[src/rtl/bus_arbiter.sv]
// Round-robin arbiter for the shared tristate datapath bus: one-hot grant,
// one-cycle turnaround between owners, and a hold timer that preempts long transfers.
module bus_arbiter #(
    parameter int unsigned NREQ     = 4,
    parameter int unsigned MAX_HOLD = 8,
    parameter int unsigned IDXW     = 2
) (
    input  logic            clk,
    input  logic            rst_n,
    input  logic [NREQ-1:0] req,
    input  logic [NREQ-1:0] lock,
    output logic [NREQ-1:0] gnt,
    output logic [IDXW-1:0] owner,
    output logic            busy,
    output logic            preempt
);

    localparam int unsigned HCW = (MAX_HOLD > 1) ? $clog2(MAX_HOLD) : 1;
    localparam logic [HCW-1:0] HOLD_SAT = HCW'(MAX_HOLD - 1);

    typedef enum logic [1:0] {
        IDLE  = 2'd0,
        GRANT = 2'd1,
        TURN  = 2'd2
    } state_t;

    state_t          state_q, state_d;
    logic [IDXW-1:0] rr_ptr, rr_ptr_d;
    logic [HCW-1:0]  hold_cnt, hold_cnt_d;
    logic [NREQ-1:0] gnt_d;
    logic [IDXW-1:0] owner_d;
    logic            busy_d;
    logic            preempt_d;
    logic            pick_valid;
    logic [IDXW-1:0] pick_idx;
    logic            others_waiting;

    function automatic logic [IDXW-1:0] wrap_add(input logic [IDXW-1:0] base,
                                                 input int unsigned off);
        int unsigned s;
        s = (32'(base) + off) % NREQ;
        return IDXW'(s);
    endfunction

    function automatic logic [NREQ-1:0] onehot(input logic [IDXW-1:0] idx);
        logic [NREQ-1:0] r;
        r      = '0;
        r[idx] = 1'b1;
        return r;
    endfunction

    // First requesting master at or after rr_ptr, wrapping.
    always_comb begin
        logic [IDXW-1:0] cand;
        cand       = '0;
        pick_valid = 1'b0;
        pick_idx   = '0;
        for (int unsigned i = 0; i < NREQ; i++) begin
            cand = wrap_add(rr_ptr, i);
            if (!pick_valid && req[cand]) begin
                pick_valid = 1'b1;
                pick_idx   = cand;
            end
        end
    end

    assign others_waiting = |(req & ~onehot(owner));

    // Next-state and next-output logic.
    always_comb begin
        state_d    = state_q;
        rr_ptr_d   = rr_ptr;
        hold_cnt_d = hold_cnt;
        gnt_d      = gnt;
        owner_d    = owner;
        busy_d     = busy;
        preempt_d  = 1'b0;
        case (state_q)
            IDLE, TURN: begin
                gnt_d   = '0;
                busy_d  = 1'b0;
                state_d = IDLE;
                if (pick_valid) begin
                    state_d    = GRANT;
                    owner_d    = pick_idx;
                    gnt_d      = onehot(pick_idx);
                    busy_d     = 1'b1;
                    hold_cnt_d = '0;
                end
            end
            GRANT: begin
                if (!req[owner]) begin
                    state_d  = TURN;
                    gnt_d    = '0;
                    busy_d   = 1'b0;
                    rr_ptr_d = wrap_add(owner, 1);
                end else if (hold_cnt == HOLD_SAT && others_waiting && !lock[owner]) begin
                    state_d   = TURN;
                    gnt_d     = '0;
                    busy_d    = 1'b0;
                    preempt_d = 1'b1;
                    rr_ptr_d  = wrap_add(owner, 1);
                end else if (hold_cnt != HOLD_SAT) begin
                    hold_cnt_d = hold_cnt + HCW'(1);
                end
            end
            default: begin
                state_d = IDLE;
                gnt_d   = '0;
                busy_d  = 1'b0;
            end
        endcase
    end

    always_ff @(posedge clk or negedge rst_n) begin
        if (!rst_n) begin
            state_q  <= IDLE;
            rr_ptr   <= '0;
            hold_cnt <= '0;
            gnt      <= '0;
            owner    <= '0;
            busy     <= 1'b0;
            preempt  <= 1'b0;
        end else begin
            state_q  <= state_d;
            rr_ptr   <= rr_ptr_d;
            hold_cnt <= hold_cnt_d;
            gnt      <= gnt_d;
            owner    <= owner_d;
            busy     <= busy_d;
            preempt  <= preempt_d;
        end
    end

endmodule

[config.mk]
export PLATFORM = ihp-sg13g2
export DESIGN_NAME = bus_arbiter
export DESIGN_NICKNAME = d
export VERILOG_FILES = /design/src/rtl/bus_arbiter.sv
export SDC_FILE = /design/constraint.sdc
export NUM_CORES = 1
export LEC_CHECK = 0
export BUFFER_PORTS_ARGS = -buffer_cell sg13g2_buf_4
export CELL_PAD_IN_SITES_DETAIL_PLACEMENT = 1
export CELL_PAD_IN_SITES_GLOBAL_PLACEMENT = 2
export CORE_MARGIN = 25
export CORE_UTILIZATION = 35
export CTS_BUF_LIST = sg13g2_buf_8
export DETAILED_ROUTE_END_ITERATION = 6
export HOLD_SLACK_MARGIN = 0.05
export PLACE_DENSITY = 0.89
export SLEW_MARGIN = 5
export SYNTH_ARGS = -nofsm -noshare
export SYNTH_HDL_FRONTEND = slang
export SYNTH_SLANG_ARGS = --single-unit
[constraint.sdc]
create_clock -name clk -period 1.4 [get_ports clk]
set_input_delay 0.21 -clock clk [delete_from_list [all_inputs] [get_ports clk]]
set_output_delay 0.21 -clock clk [all_outputs]
set_load 0.01 [all_outputs]
After elaboration in Yosys (flattened, before gate mapping)
Index checks and enable logic that the tools add are counted.
{"block": "classes", "add_sub_neg": 5, "n_shift": 0, "n_mux": 46, "n_mul": 0, "n_reduce_logical": 18, "n_bitwise": 2, "n_lt_le_gt_ge": 8, "div": 0, "n_eq_ne": 10}
{"operator": "two-way mux 1 bit", "n": 19}
{"operator": "less-than comparator 2 x 3 -> 1 bit (second input constant)", "n": 6}
{"operator": "two-way mux 2 bit", "n": 8}
{"operator": "binary-select mux 1 bit (select 2 bit)", "n": 6}
{"operator": "two-way mux 3 bit", "n": 4}
{"operator": "two-way mux 4 bit", "n": 3}
{"operator": "inequality test 2 bit (second input constant)", "n": 4}
{"operator": "case mux 4 bit (2 select lines)", "n": 1}
{"operator": "logical AND 1 bit", "n": 7}
{"operator": "inequality test 3 bit (second input constant)", "n": 2}
{"operator": "case mux 3 bit (2 select lines)", "n": 1}
{"operator": "AND reduction 5 bit", "n": 1}
{"operator": "adder 2 x 1 -> 2 bit (second input constant)", "n": 2}
{"operator": "adder 2 bit (second input constant)", "n": 2}
{"operator": "bitwise AND 4 bit", "n": 1}
{"operator": "demux 1 bit (select 2 bit)", "n": 2}
{"operator": ">= comparator 2 x 1 -> 1 bit (second input constant)", "n": 2}
{"operator": "logical NOT 1 bit", "n": 4}
{"operator": "NOT 4 bit", "n": 1}
{"operator": "case mux 2 bit (2 select lines)", "n": 1}
{"operator": "AND reduction 2 bit", "n": 2}
{"operator": "OR reduction 4 bit", "n": 1}
{"operator": "adder 3 x 1 -> 3 bit (second input constant)", "n": 1}
{"operator": "== test 3 bit (second input constant)", "n": 1}
{"operator": "other kinds (7)", "n": 7}
{"block": "word_totals", "ram_bits": 0, "input_bits": 10, "mem_bits_ro": 0, "output_inout_bits": 8, "latchBits": 0, "ff_bits": 15, "n_memories": 0}

Depth between registers and ports, before layout
Gate-level depths: netlist of run 1.
{"block": "logic_depth", "word_depth": 18, "mapped_depth": 6}

Worst setup path before layout of run 1
No wires, ideal clock.
{"block": "synth_timing", "kind": "register to register", "from": "register owner[0]", "to": "register hold_cnt[2]", "setup_time_ns": 0.122, "path_stages_with_launch": 7, "t_arrival_ns": 0.966, "setup_slack_ns": 0.312, "path_cell_list": "dfrbpq_1 -> buf_16 -> mux2_1 -> a221oi_1 -> and2_2 -> a21o_2 -> o21ai_1"}
{"block": "synth_via", "elab_chain_cells": 11}
{"item": "start: declaration", "line": "13", "text": "output logic [IDXW-1:0] owner,"}
{"item": "start signal: assignment", "line": "129", "text": "owner <= owner_d;"}
{"item": "less-than comparator 2 x 3 -> 1 bit (not written as such) or >= comparator 2 x 1 -> 1 bit (tied branches)", "line": "48", "text": "r[idx] = 1'b1;"}
{"item": "logical AND 1 bit (not written as such)", "line": "48"}
{"item": "two-way mux 1 bit (not written as such)", "line": "48"}
{"item": "demux 1 bit (select 2 bit)", "line": "48"}
{"item": "NOT 4 bit", "line": "67", "text": "assign others_waiting = |(req & ~onehot(owner));"}
{"item": "bitwise AND 4 bit", "line": "67"}
{"item": "OR reduction 4 bit", "line": "67"}
{"item": "logical AND 1 bit (2 in a row)", "line": "97", "text": "end else if (hold_cnt == HOLD_SAT && others_waiting && !lock[owner]) begin"}
{"item": "inequality test 2 bit (no line)"}
{"item": "AND reduction 5 bit (no line) (*)"}
{"item": "end signal: assignment", "line": "127", "text": "hold_cnt <= hold_cnt_d;"}
{"item": "end: declaration", "line": "29", "text": "logic [HCW-1:0] hold_cnt, hold_cnt_d;"}
Every way passes the cells marked *; elsewhere a longest branch is shown, timed or not. The select of a mux whose other input is x is not followed.
A chain may end at the register's enable or synchronous reset.

Worst setup path after layout of run 1
{"block": "layout_timing", "from": "register owner[0]", "to": "register gnt[2]"}
{"block": "layout_via", "elab_chain_cells": 10}
{"item": "less-than comparator 2 x 3 -> 1 bit (not written as such) or >= comparator 2 x 1 -> 1 bit (tied branches)", "line": "48"}
{"item": "logical AND 1 bit (not written as such)", "line": "48"}
{"item": "two-way mux 1 bit (not written as such)", "line": "48"}
{"item": "demux 1 bit (select 2 bit)", "line": "48"}
{"item": "NOT 4 bit", "line": "67"}
{"item": "bitwise AND 4 bit", "line": "67"}
{"item": "OR reduction 4 bit", "line": "67"}
{"item": "logical AND 1 bit (2 in a row)", "line": "97"}
{"item": "inequality test 3 bit (no line)"}
{"item": "end signal: assignment", "line": "128", "text": "gnt <= gnt_d;"}
{"item": "end: declaration", "line": "12", "text": "output logic [NREQ-1:0] gnt,"}
Parallel ways exist; a longest one is shown, timed or not. The select of a mux whose other input is x is not followed.

==> results.md, run 1 <==
* Tapcells at 0
* Post-layout min period at 1.22 ns
* Commonest non-fill, non-tap cell in the layout: buf_4
* Initial antenna violation count at 0
* Max Root-Sink Buffers at 2
* LEAKAGE at roughly 0.15 uW
* Root buf cell: buf_8
* Synth Register Bits at 14
* Row cnt at 17
* Final slew viol count at 0
* Number of hold buffers added after cts at 0
* Die W at 117 um
* Max frequency at 818 MHz
* IO Pins at 18
* # diodes at 0
* Mapped Area at 0.00156 mm2
* Min-Delay Path Class: primary input to async pin
* Startpoint types: flop
* Clock transition at path regs at ~0.03 ns
* DPL Wire Length at 2.69 mm
* CP endpoint kind: flop
* Post-DRT Antenna Nets at 0
* GRT overflow at 0
* Slew at the pin closest to its max-slew limit at 0.365 ns
* Final-stage net count at ~130
* Placed inst area at between 0.0015 and 0.002 mm2
* Dominant cell type by area after synthesis: dfrbpq_1
* Vias in the first global route at between 800 and 900
* Final core utilization at 0.434
* Cells after DPL at between 100 and 150
* Die height at 117 um
* Post-Layout Inst Area at 0.00185 mm2
* Mean area per synthesized cell at 15.4 um2
* Yosys top cell area share at 0.440
* Pwr dens at just under 1000 mW/mm2
* Fill cell count at 301
* Seq/Total Area, Yosys at 0.440
* Area growth, synth to finish at 18.5%
* Max Cap Viol at 0
* Mapped Cells at just over 100
* Synth unique cells at 24
* Routed WL per cell at 27.0 um
* Largest cells by area after synthesis: dfrbpq_1 44%, o21ai_1 6.4%, nand3_1 5.2%
* Non-Filler Instances at ~120
* Commonest cells after routing, fill and taps aside: 17 x buf_4, 14 x dfrbpq_1, 12 x inv_1, 11 x o21ai_1, 10 x nor2_1
* Tcrit/Tclk final at 0.873
* Total via count in the routed design at between 700 and 800
* Peak supply drop at 6.49 mV
* CTS Sinks at 14
* Synth Flop Type: dfrbpq_1
* Largest net degree at the start of global routing at 9
* Gr usage total at 0.0348
* Clk_skew at 0.00250 ns
* Core Area at 0.00426 mm2
* TritonCTS buffer count at 3
* Share of cells above drive strength 1 at 0.205
* First-pass GRT wire length at 5.45 mm
* Pre-antenna DRT Iters at 4
* CTS H-tree depth at 1
* Mapped Nets at 111
* Synth warnings at 1
* Max FO, Critical Path at 6
* Critical path class: flop to flop
* Post-CTS Resized at 0
* RSZ-0062 raised after global routing: no
* Status: complete, no violations
* Vias per cell at 6.54
* Critical path arrival at around 1.2 ns
* Wirelength, routed at approximately 3.3 mm
* Skew-Pair Late Insertion Delay at between 0.1 and 0.15 ns
* Drt drc at 0
* Fin. Hold Viols at 0
* TNS Setup at 0 ns
* IO buf count at 17
* Max-fanout violation count at 0
* Full die area at about 0.014 mm2
* Final setup vio count at 0
* Initial Util at 0.366
* GP Congestion at 0.501
* DR iter-0 viols at 69
* Slew margin rel. at 0.854
* CTS tree: built
* CP Data Required Time at 1.39 ns
* Setup Buffers After CTS at 0
-- metal layers --
layer | GRT usage | routed length (um)
Metal2 | 0.0881 | 1760
Metal3 | 0.0549 | 1480
Metal4 | 0 | 45
Metal5 | 0 | 0
-- final timing paths --
path,cells after the start,start,end,slack [ns]
max,6,owner[0]$_DFFE_PN0P_,gnt[2]$_DFFE_PN0P_,0.18
min,1,rst_n,owner[0]$_DFFE_PN0P_,0.30
min in group clk,2,gnt[3]$_DFFE_PN0P_,gnt[3]$_DFFE_PN0P_,0.30
max in group asynchronous,2,rst_n,gnt[2]$_DFFE_PN0P_,0.82
max reg2reg,6,owner[0]$_DFFE_PN0P_,gnt[2]$_DFFE_PN0P_,0.18
min reg2reg,2,gnt[3]$_DFFE_PN0P_,gnt[3]$_DFFE_PN0P_,0.30
-- layout make-up --
type,instances,area (um2),area share
flip-flops and latches,14,686,0.371
clock buffers,3,70.8,0.0383
repair buffers,19,263,0.142
multi-input cells,74,762,0.413
inverters,12,65.3,0.0354
-- kinds of logic (layout without fill, tap and decap cells) --
family | Yosys count | in the layout | synth area share
flip-flops | 14 | 14 | 0.440
multiplexers | 3 | 3 | 0.0477
AO/OA/AOI/OAI | 24 | 24 | 0.168
buffers and inverters | 13 | 34 | 0.0710
AND/OR/NAND/NOR | 47 | 47 | 0.274
-- per-stage QoR --
step | setup slack (ns) | hold slack, ns | total power (uW)
2_1_floorplan | 0.312 | 0.282 | 1350
3_3_place_gp | 0.271 | 0.292 | 1550
3_5_place_dp | 0.210 | 0.297 | 1560
4_1_cts | 0.188 | 0.296 | 1820
5_1_grt | 0.0836 | 0.299 | 1930
6_report | 0.178 | 0.295 | 1810
-- worst max-delay path, cell delays in order (launching register included) --
cell and delay [ns]:
dfrbpq_1 0.24, buf_2 0.14, nand2b_1 0.09, nand4_1 0.14, a21o_1 0.18, a21o_2 0.19, o21ai_1 0.10
-- Yosys cell counts (3+ instances only) --
| library cell | n |
|---|---|
| nand3b_1 | 3 |
| a21o_1 | 5 |
| dfrbpq_1 | 14 |
| nand2_1 | 8 |
| inv_1 | 12 |
| o21ai_1 | 11 |
| a221oi_1 | 3 |
| nand2b_1 | 3 |
| nand3_1 | 9 |
| nand4_1 | 4 |
| nor2_1 | 10 |
-- power by group --
group | internal (uW) | switching (uW)
Sequential | 772 | 110
Combinational | 331 | 343
Clock | 158 | 94.0
-- flip-flops by register name (all words and copies together) (netlist names) --
name / count
gnt: 4
hold_cnt: 3
owner: 2
rr_ptr: 2
state_q: 2
preempt: 1
(Power assumes the default switching activity.)
==> run 2, diff against run 1 <==
CORE_UTILIZATION = 36   (was 35)
PLACE_DENSITY = 0.91   (was 0.89)
SKIP_CTS_REPAIR_TIMING = 1   (was unset)
==> run 2 against run 1 <==
  * Total power increased by 0.98%
  * Utilization increased by 0.81 points
  * Clock-buffer cell count unchanged
  * Clock skew about the same
  * Sequential power increased by 0.8%
  * Critical path type unchanged
==> results.md, run 2 (synthesis results as in run 1) <==
* Peak supply drop at 4.26 mV
* Max reg flops at 4
* Pwr Total at 1830 uW
* Clk_skew at 0.00213 ns
* CTS Sinks at 14
* Final core utilization at 0.442
* Dpl ws at ~0.18 ns
* Max Root-Sink Buffers at 2
* Initial antenna violation count at 0
* Routed WL per cell at roughly 28 um
* Critical path class: flop to flop
* Largest net degree at the start of global routing at 9
* Post-Layout Inst Area at 0.00185 mm2
* Max FO, Critical Path at 8
* Startpoint types: flop
* Critical path arrival at 1.24 ns
* IO Pins at 18
* Max Cap Viol at 0
* Wirelength, routed at 3.47 mm
* GRT overflow at 0
* Min-Delay Path Class: primary input to async pin
* Metal2 wire length at 1.99 mm
* Total via count in the routed design at around 780
* IO buf count at 17
* Most flops, register: gnt
* CTS tree: built
* Tapcells at 0
* First-pass GRT wire length at around 5.5 mm
* Metal4 WL at 19 um
* CP Data Required Time at 1.39 ns
* Commonest cells after routing, fill and taps aside: 17 x buf_4, 14 x dfrbpq_1, 12 x inv_1, 11 x o21ai_1, 10 x nor2_1
* Clock transition at path regs at 0.03 ns
* Final slew viol count at 0
* RSZ-0062 raised after global routing: no
* Vias in the first global route at 824
* CTS H-tree depth at 1
* Placed inst area at 0.00178 mm2
* Full die area at between 0.01 and 0.015 mm2
* WL Metal3 at 1.46 mm
* CP endpoint kind: flop
* Skew-Pair Late Insertion Delay at about 0.13 ns
* Final-stage net count at 135
* Commonest non-fill, non-tap cell in the layout: buf_4
* Max-fanout violation count at 0
* LEAKAGE at 0.143 uW
* Pwr dens at 985 mW/mm2
* Core Area at between 0.004 and 0.005 mm2
* Share of cells above drive strength 1 at 0.203
* Biggest regs: gnt x4, hold_cnt x3
* Post-DRT Antenna Nets at 0
* Status: complete, no violations
* Post-layout min period at 1.25 ns
* PnR worst setup slack at approximately 0.15 ns
* Initial Util at 0.372
* GP Congestion at 0.475
* Max frequency at 799 MHz
* TritonCTS buffer count at 3
* Vias per cell at 6.37
* Slew at the pin closest to its max-slew limit at about 0.41 ns
* DR iter-0 viols at 69
* Fin. Hold Viols at 0
* TNS Setup at 0 ns
* Row cnt at 17
* Die height at 116 um
* DPL Wire Length at approximately 2.8 mm
* Area growth, synth to finish at 19.0%
* Gr usage total at 0.0359
* Die W at 116 um
* # diodes at 0
* Drt drc at 0
* Final setup vio count at 0
* Root buf cell: buf_8
* Pre-antenna DRT Iters at 4
* Slew margin rel. at 0.835
* Tcrit/Tclk final at 0.893
run 2: path summary, 6_finish.rpt:
check	from	end	slack, ns	cells after the start
max in group asynchronous	rst_n	gnt[2]$_DFFE_PN0P_	0.80	2
worst max-delay path	owner[0]$_DFFE_PN0P_	gnt[2]$_DFFE_PN0P_	0.15	6
worst min register to register	gnt[1]$_DFFE_PN0P_	gnt[1]$_DFFE_PN0P_	0.30	2
worst min-delay path	rst_n	rr_ptr[0]$_DFFE_PN0P_	0.29	1
worst max register to register	owner[0]$_DFFE_PN0P_	gnt[2]$_DFFE_PN0P_	0.15	6
min in group clk	gnt[1]$_DFFE_PN0P_	gnt[1]$_DFFE_PN0P_	0.30	2
run 2: worst max-delay path: stages, from the launching register on:
cell and delay, ns:
dfrbpq_1 0.26, buf_2 0.13, nand2b_1 0.08, nand4_1 0.15, a21o_1 0.19, a21o_2 0.20, o21ai_1 0.11
run 2: cell type report:
cell class | instances | area [um2]
fillers | 307 | 2340
flip-flops and latches | 14 | 686
clock buffers | 3 | 70.8
repair buffers | 20 | 270
inverters | 12 | 65.3
multi-input cells | 74 | 762
run 2: metrics by stage:
step / hold WS (ns) / cells
5_1_grt: 0.293 / 123
3_3_place_gp: 0.291 / 120
4_1_cts: 0.296 / 123
3_5_place_dp: 0.292 / 120
2_1_floorplan: 0.282 / 101
6_report: 0.292 / 123
run 2: where the power goes:
group | total, uW | internal (uW) | switching, uW
clock | 253 | 158 | 94.4
combinational | 684 | 334 | 350
sequential | 889 | 772 | 118
total | 1830 | 1260 | 562
run 2: routing by layer:
metal	global-route usage	share of wire	vias up
Metal5	0	0	-
Metal4	0	0.0055	0
Metal3	0.0548	0.42	6
Metal2	0.0931	0.57	364
Metal1	-	-	414
